## config.mk

```make
export PLATFORM = ihp-sg13g2
export DESIGN_NAME = cmplx_mixer
export DESIGN_NICKNAME = d
export VERILOG_FILES = /design/src/rtl/cmplx_mixer.sv
export SDC_FILE = /design/constraint.sdc
export NUM_CORES = 2
export LEC_CHECK = 0
export BUFFER_PORTS_ARGS = -buffer_cell sg13g2_buf_2
export CELL_PAD_IN_SITES_DETAIL_PLACEMENT = 1
export CELL_PAD_IN_SITES_GLOBAL_PLACEMENT = 1
export CORE_UTILIZATION = 45
export CTS_BUF_LIST = sg13g2_buf_8 sg13g2_buf_16
export DETAILED_ROUTE_END_ITERATION = 8
export HOLD_SLACK_MARGIN = 0.1
export MAX_ROUTING_LAYER = Metal4
export PLACE_DENSITY = 0.72
export SYNTH_ARGS = -nofsm -noshare
export SYNTH_HDL_FRONTEND = slang
export SYNTH_SLANG_ARGS = --single-unit
```

## constraint.sdc

```tcl
create_clock -name iclk -period 5.2 [get_ports iclk]
set_input_delay 1.04 -clock iclk [delete_from_list [all_inputs] [get_ports iclk]]
set_output_delay 1.04 -clock iclk [all_outputs]
set_load 0.03 [all_outputs]
```

## src/rtl/cmplx_mixer.sv

```systemverilog
// Pipelined complex mixer: (re + j*im) * (cos +/- j*sin), scaled by 2^-(pDDS_W-2+pMUL_W).
// Stages: input reg, multiply reg, add/sub reg, optional round reg; one sample per enabled cycle.
module cmplx_mixer #(
  parameter int pIDAT_W      = 16,
  parameter int pDDS_W       = 17,
  parameter int pODAT_W      = 18,
  parameter int pMUL_W       = 0,
  parameter int pCONJ        = 0,
  parameter int pUSE_DSP_ADD = 1,
  parameter int pUSE_ROUND   = 1
) (
  input  logic                      iclk,
  input  logic                      ireset,
  input  logic                      iclkena,
  input  logic                      ival,
  input  logic signed [pIDAT_W-1:0] idat_re,
  input  logic signed [pIDAT_W-1:0] idat_im,
  input  logic signed [pDDS_W-1:0]  icos,
  input  logic signed [pDDS_W-1:0]  isin,
  output logic                      oval,
  output logic signed [pODAT_W-1:0] odat_re,
  output logic signed [pODAT_W-1:0] odat_im
);

  localparam int unsigned PROD_W = pIDAT_W + pDDS_W;
  localparam int unsigned SUM_W  = PROD_W + 1;
  localparam int unsigned SHIFT  = pDDS_W - 2 + pMUL_W;
  localparam int unsigned LAT    = 3 + ((pUSE_ROUND != 0) ? 1 : 0);
  localparam bit          CONJ   = (pCONJ != 0);

  function automatic logic signed [PROD_W-1:0] mul(input logic signed [pIDAT_W-1:0] a,
                                                   input logic signed [pDDS_W-1:0]  b);
    return PROD_W'(a) * PROD_W'(b);
  endfunction

  function automatic logic signed [SUM_W-1:0] add_sub(input logic signed [PROD_W-1:0] a,
                                                      input logic signed [PROD_W-1:0] b,
                                                      input logic                     sub);
    return sub ? (SUM_W'(a) - SUM_W'(b)) : (SUM_W'(a) + SUM_W'(b));
  endfunction

  logic [LAT-1:0]             val_pipe;
  logic signed [pIDAT_W-1:0]  re1, im1;
  logic signed [pDDS_W-1:0]   cos1, sin1;
  logic signed [SUM_W-1:0]    sum3_re_c, sum3_im_c;
  logic signed [SUM_W-1:0]    sum3_re, sum3_im;

  // valid delay line matches the data latency exactly
  always_ff @(posedge iclk or negedge ireset) begin
    if (!ireset) begin
      val_pipe <= '0;
    end else if (iclkena) begin
      val_pipe <= {val_pipe[LAT-2:0], ival};
    end
  end

  assign oval = val_pipe[LAT-1];

  // stage 1: input register
  always_ff @(posedge iclk or negedge ireset) begin
    if (!ireset) begin
      re1  <= '0;
      im1  <= '0;
      cos1 <= '0;
      sin1 <= '0;
    end else if (iclkena) begin
      re1  <= idat_re;
      im1  <= idat_im;
      cos1 <= icos;
      sin1 <= isin;
    end
  end

  // stages 2/3: either a post-adder fused with the second multiply, or plain adders
  if (pUSE_DSP_ADD != 0) begin : g_dsp_add
    logic signed [PROD_W-1:0]  p_rc2, p_ic2;
    logic signed [pIDAT_W-1:0] re2, im2;
    logic signed [pDDS_W-1:0]  sin2;
    logic signed [PROD_W-1:0]  p_is_c, p_rs_c;

    always_ff @(posedge iclk or negedge ireset) begin
      if (!ireset) begin
        p_rc2 <= '0;
        p_ic2 <= '0;
        re2   <= '0;
        im2   <= '0;
        sin2  <= '0;
      end else if (iclkena) begin
        p_rc2 <= mul(re1, cos1);
        p_ic2 <= mul(im1, cos1);
        re2   <= re1;
        im2   <= im1;
        sin2  <= sin1;
      end
    end

    always_comb begin
      p_is_c    = mul(im2, sin2);
      p_rs_c    = mul(re2, sin2);
      sum3_re_c = add_sub(p_rc2, p_is_c, !CONJ);
      sum3_im_c = add_sub(p_ic2, p_rs_c, CONJ);
    end
  end else begin : g_sep_add
    logic signed [PROD_W-1:0] p_rc2, p_is2, p_rs2, p_ic2;

    always_ff @(posedge iclk or negedge ireset) begin
      if (!ireset) begin
        p_rc2 <= '0;
        p_is2 <= '0;
        p_rs2 <= '0;
        p_ic2 <= '0;
      end else if (iclkena) begin
        p_rc2 <= mul(re1, cos1);
        p_is2 <= mul(im1, sin1);
        p_rs2 <= mul(re1, sin1);
        p_ic2 <= mul(im1, cos1);
      end
    end

    always_comb begin
      sum3_re_c = add_sub(p_rc2, p_is2, !CONJ);
      sum3_im_c = add_sub(p_ic2, p_rs2, CONJ);
    end
  end

  // stage 3: full-precision sum register
  always_ff @(posedge iclk or negedge ireset) begin
    if (!ireset) begin
      sum3_re <= '0;
      sum3_im <= '0;
    end else if (iclkena) begin
      sum3_re <= sum3_re_c;
      sum3_im <= sum3_im_c;
    end
  end

  if (pUSE_ROUND != 0) begin : g_round
    localparam int unsigned RND_POS = (SHIFT == 0) ? 0 : SHIFT - 1;
    localparam logic signed [SUM_W:0] RND =
      (SHIFT == 0) ? '0 : ((SUM_W + 1)'(1) << RND_POS);

    logic signed [SUM_W:0] rnd_re_c, rnd_im_c;

    // one extra headroom bit so the half-LSB add can never wrap
    always_comb begin
      rnd_re_c = (SUM_W + 1)'(sum3_re) + RND;
      rnd_im_c = (SUM_W + 1)'(sum3_im) + RND;
    end

    always_ff @(posedge iclk or negedge ireset) begin
      if (!ireset) begin
        odat_re <= '0;
        odat_im <= '0;
      end else if (iclkena) begin
        odat_re <= pODAT_W'(rnd_re_c >>> SHIFT);
        odat_im <= pODAT_W'(rnd_im_c >>> SHIFT);
      end
    end
  end else begin : g_trunc
    // truncating output is a pure bit-select of the sum register
    assign odat_re = pODAT_W'(sum3_re >>> SHIFT);
    assign odat_im = pODAT_W'(sum3_im >>> SHIFT);
  end

endmodule

```

==> metrics.log <==
INFO  metric run_status = complete, no violations
INFO  metric tightest_slew = 0.528 ns
INFO  metric fp.dieH = 559 um
INFO  metric max_freq = 194 MHz
INFO  metric dpl.hpwl = 283 mm
INFO  metric yosys.cell_count.top_type = sg13g2_nand2_1
INFO  metric worst-endpoint-arrival = 5.35 ns
INFO  metric cts_h_tree_depth = 3
INFO  metric ioPinCount = 107
INFO  metric antenna_found_initial = 3
INFO  metric postCtsHoldBufs = 0
INFO  metric track_usage = 18.3%
INFO  metric final-setup-viol-count = 0
INFO  metric cts.sink_count = 259
INFO  metric drt-initial-drc-count = 4652
INFO  metric first_pass_iters = 5
INFO  metric synth_cell_types = 42
INFO  metric synth_fp_nets = 11203
INFO  metric cts_tree = built
INFO  metric min_path_type = reg2reg
INFO  metric r2r_end = g_dsp_add.p_rc2[32]$_DFFE_PN0P_
INFO  metric ff2ff_setup_slack = 0.04 ns
INFO  metric required = 5.38 ns
INFO  metric grt_max_degree = 9
INFO  metric avgSynthCellArea = 11.1 um2
INFO  metric synth_sequential_area_ratio = 10.3%
INFO  metric delay_contributed_by_the_slowest_stage_of_the_critical_path = 0.26 ns
INFO  metric std_cell_rows = 138
INFO  metric num_tap_cells = 0
INFO  metric synth_area_leaders = sg13g2_xnor2_1, sg13g2_nand2_1, sg13g2_dfrbpq_1
INFO  metric worstSetupStartpoint = cos1[0]$_DFFE_PN0P_
INFO  metric crit_family = compound AO/OA/AOI/OAI gates
INFO  metric yosysWarningCount = 1
INFO  metric critical_path.max_fanout = 7
INFO  metric ys_top_cells_by_count = sg13g2_nand2_1, sg13g2_xnor2_1, sg13g2_o21ai_1, sg13g2_nor2_1, sg13g2_buf_1
INFO  metric timing.rr.start = cos1[0]$_DFFE_PN0P_
INFO  metric max-clock-path-buffers = 3
INFO  metric route.detailed.wl_per_inst = 28.9 um
INFO  metric detailroute.wirelength.metal4 = 21.6 mm
INFO  metric ys_ff_latch = 259
INFO  metric crit_path_top_delay_cell = sg13g2_buf_1
INFO  metric floorplan.die.width = 559 um
INFO  metric gp_congestion = 0.629
INFO  metric fanout_violations = 0
INFO  metric placeableCoreArea = 273000 um2
INFO  metric number_of_pins_exceeding_their_max_slew_limit_in_the_final_report = 0
INFO  metric clockRootBuffer = sg13g2_buf_16
INFO  metric cts_buffers = 42
INFO  metric postLayoutCellArea = 129000 um2
INFO  metric post_synth_mux_area_share = 2.10%
INFO  metric timing.reg2reg.worst_path_depth = 40
INFO  metric drv.max_cap_violation_count = 0
INFO  metric slew_headroom = 78.9%
INFO  metric synthFlopType = sg13g2_dfrbpq_1
INFO  metric path_common_cell = sg13g2_xnor2_1
INFO  metric setup.worst_path.end_class = flip-flop
INFO  metric worst_skew_pair.late_latency = 0.33 ns
INFO  metric clkSlewWorstSetupHoldPaths = 0.03 ns
INFO  metric grt.overflow.total = 0
INFO  metric critical_path.n_buffers_inverters = 10
INFO  metric grt_first_pass_wirelength = 501 mm
INFO  metric synth_simple_gate_area_share = 28.4%
INFO  metric route.detailed.drc = 0
INFO  metric floorplan.initialDensity = 45.2%
INFO  metric final_antenna_net_count = 0
INFO  metric crit_path_end = g_dsp_add.p_rc2[32]$_DFFE_PN0P_
INFO  metric routed_wl = 341 mm
INFO  metric grt_setup_unrepaired = true
INFO  metric metal3WireLength = 142 mm
INFO  metric antenna_cells_inserted = 0
INFO  metric post_route_cells_drive_above_1_share = 6.96%
INFO  metric worst-setup-path-type = reg2reg
INFO  metric grt_pass1_vias = 71291
INFO  metric synth.top_cell.area_share = 21.5%
INFO  metric fin_skew = 0.0217 ns
INFO  metric synth_top_area_cell = sg13g2_xnor2_1
INFO  metric synth_comb_area_leader = XOR/XNOR gates
INFO  metric final_period_minus_worst_setup_slack = 5.16 ns
INFO  metric drt-vias-per-instance = 6.29
INFO  metric area_growth_syn_to_layout = 4.89%
INFO  metric overall_via_count_from_detail_route = 74267
INFO  metric synthXorXnorAreaFrac = 28.4%
INFO  metric nets = 11862
INFO  metric total_standard_cell_area_after_synthesis = 123000 um2
INFO  metric placed_area = 122000 um2
INFO  metric layout_worst_path_cycle_share = 99.3%
INFO  metric final_hold_viol_count = 0
INFO  metric synthesis.instances = 11133
INFO  metric metal2_length = 178 mm
INFO  metric synth_compound_area_share = 19.1%
INFO  metric start_kind = flip-flop
INFO  metric dieArea = 312000 um2
INFO  metric worstSetupPathDepth = 40
INFO  metric placement.io_buffers = 106
==> worst register-to-register path: cells and delay by family (launching register included) <==
family | cells | stage delay, ns
simple gates | 7 | 0.73
mux | 1 | 0.11
xor+xnor | 9 | 1.27
compound gates | 13 | 1.50
flops | 1 | 0.23
buf+inv | 10 | 1.17
==> layer usage <==
metal   vias up  track usage (%)  part of all wire [%]
Metal5        -                -                     0
Metal1    37231                -                     -
Metal3     2521             20.3                    42
Metal4        0            0.934                   6.3
Metal2    34515             33.1                    52
==> per-stage QoR <==
step	TNS, ns	utilization [%]	cells	worst slack [ns]	hold WS (ns)
3_5_place_dp	-1.66	44.6	11272	-0.217	0.277
4_1_cts	-0.00676	45.6	11374	-0.00637	0.284
6_report	0	47.4	11800	0.0386	0.281
3_3_place_gp	-0.0521	44.6	11272	-0.0393	0.272
5_1_grt	-5.56	47.4	11800	-0.380	0.293
2_1_floorplan	0	-	11133	0.621	0.262
==> cells in the final DEF (no fill, tap or decap), types with 5 or more instances in the layout <==
| cell type | count |
|---|---|
| sg13g2_xnor2_1 | 1830 |
| sg13g2_nand2_1 | 1813 |
| sg13g2_buf_1 | 1372 |
| sg13g2_o21ai_1 | 1268 |
| sg13g2_nor2_1 | 875 |
| sg13g2_a21oi_1 | 634 |
| sg13g2_xor2_1 | 584 |
| sg13g2_buf_2 | 378 |
| sg13g2_and2_1 | 327 |
| sg13g2_inv_1 | 312 |
| sg13g2_or2_1 | 294 |
| sg13g2_nand2b_1 | 227 |
| sg13g2_dfrbpq_1 | 210 |
| sg13g2_a21o_1 | 189 |
| sg13g2_a22oi_1 | 173 |
| sg13g2_nor2b_1 | 172 |
| sg13g2_nand3_1 | 153 |
| sg13g2_mux2_1 | 142 |
| sg13g2_nand4_1 | 108 |
| sg13g2_nor3_1 | 102 |
| sg13g2_nand2_2 | 95 |
| sg13g2_a221oi_1 | 93 |
| sg13g2_a21oi_2 | 61 |
| sg13g2_buf_8 | 59 |
| sg13g2_buf_16 | 55 |
| sg13g2_dfrbpq_2 | 49 |
| sg13g2_buf_4 | 46 |
| sg13g2_or3_1 | 29 |
| sg13g2_nor2_2 | 28 |
| sg13g2_and3_1 | 27 |
| sg13g2_nand3b_1 | 17 |
| sg13g2_and4_1 | 13 |
| sg13g2_nor3_2 | 12 |
| sg13g2_nor4_1 | 9 |
| sg13g2_inv_2 | 8 |
| sg13g2_nor4_2 | 8 |
| sg13g2_or4_1 | 6 |
| sg13g2_nor2b_2 | 5 |
| sg13g2_or2_2 | 5 |
==> area by class of cell <==
type | count | area, um2
fill | 21490 | 144000
clock inverter | 2 | 10.9
sequential | 259 | 12800
inverter | 319 | 1760
multi-input combinational | 9310 | 96900
timing repair buffer | 1860 | 15700
clock buffer | 50 | 2250
==> flip-flops by register name, indices dropped and copies added, names as in the netlist <==
register         cells
g_dsp_add.p_ic2     33
g_dsp_add.p_rc2     33
sum3_im             19
sum3_re             19
odat_im             18
odat_re             18
cos1                17
g_dsp_add.sin2      17
sin1                17
g_dsp_add.im2       16
g_dsp_add.re2       16
im1                 16
re1                 16
val_pipe             4
==> worst min-delay path by stage <==
stage	startpoint	end	cells after the start
5_1_grt	sum3_im[21]$_DFFE_PN0P_	sum3_im[21]$_DFFE_PN0P_	2
3_5_place_dp	sum3_im[21]$_DFFE_PN0P_	sum3_im[21]$_DFFE_PN0P_	2
4_1_cts	sum3_im[21]$_DFFE_PN0P_	sum3_im[21]$_DFFE_PN0P_	2
3_3_place_gp	sum3_im[21]$_DFFE_PN0P_	sum3_im[21]$_DFFE_PN0P_	2
2_1_floorplan	sum3_im[21]$_DFFE_PN0P_	sum3_im[21]$_DFFE_PN0P_	2
6_report	sum3_im[21]$_DFFE_PN0P_	sum3_im[21]$_DFFE_PN0P_	2
==> what timing repair did <==
item | in CTS | in global routing
endpoints found under the setup margin | 16 | 31
endpoints found under the hold margin | 0 | 0
gates resized for setup | 37 | 407
pin swaps | 48 | 476
setup buffers | 50 | 436
==> cell families (layout without fill, tap and decap cells) <==
kind of cell    after synthesis  after routing
compound gates             2420           2420
xor+xnor                   2414           2414
buf+inv                    1564           2231
flops                       259            259
mux                         143            143
simple gates               4333           4333
Power is left out: the tool's default activity adds up to more than one toggle a clock period on the data nets, which glitch-free logic cannot reach.
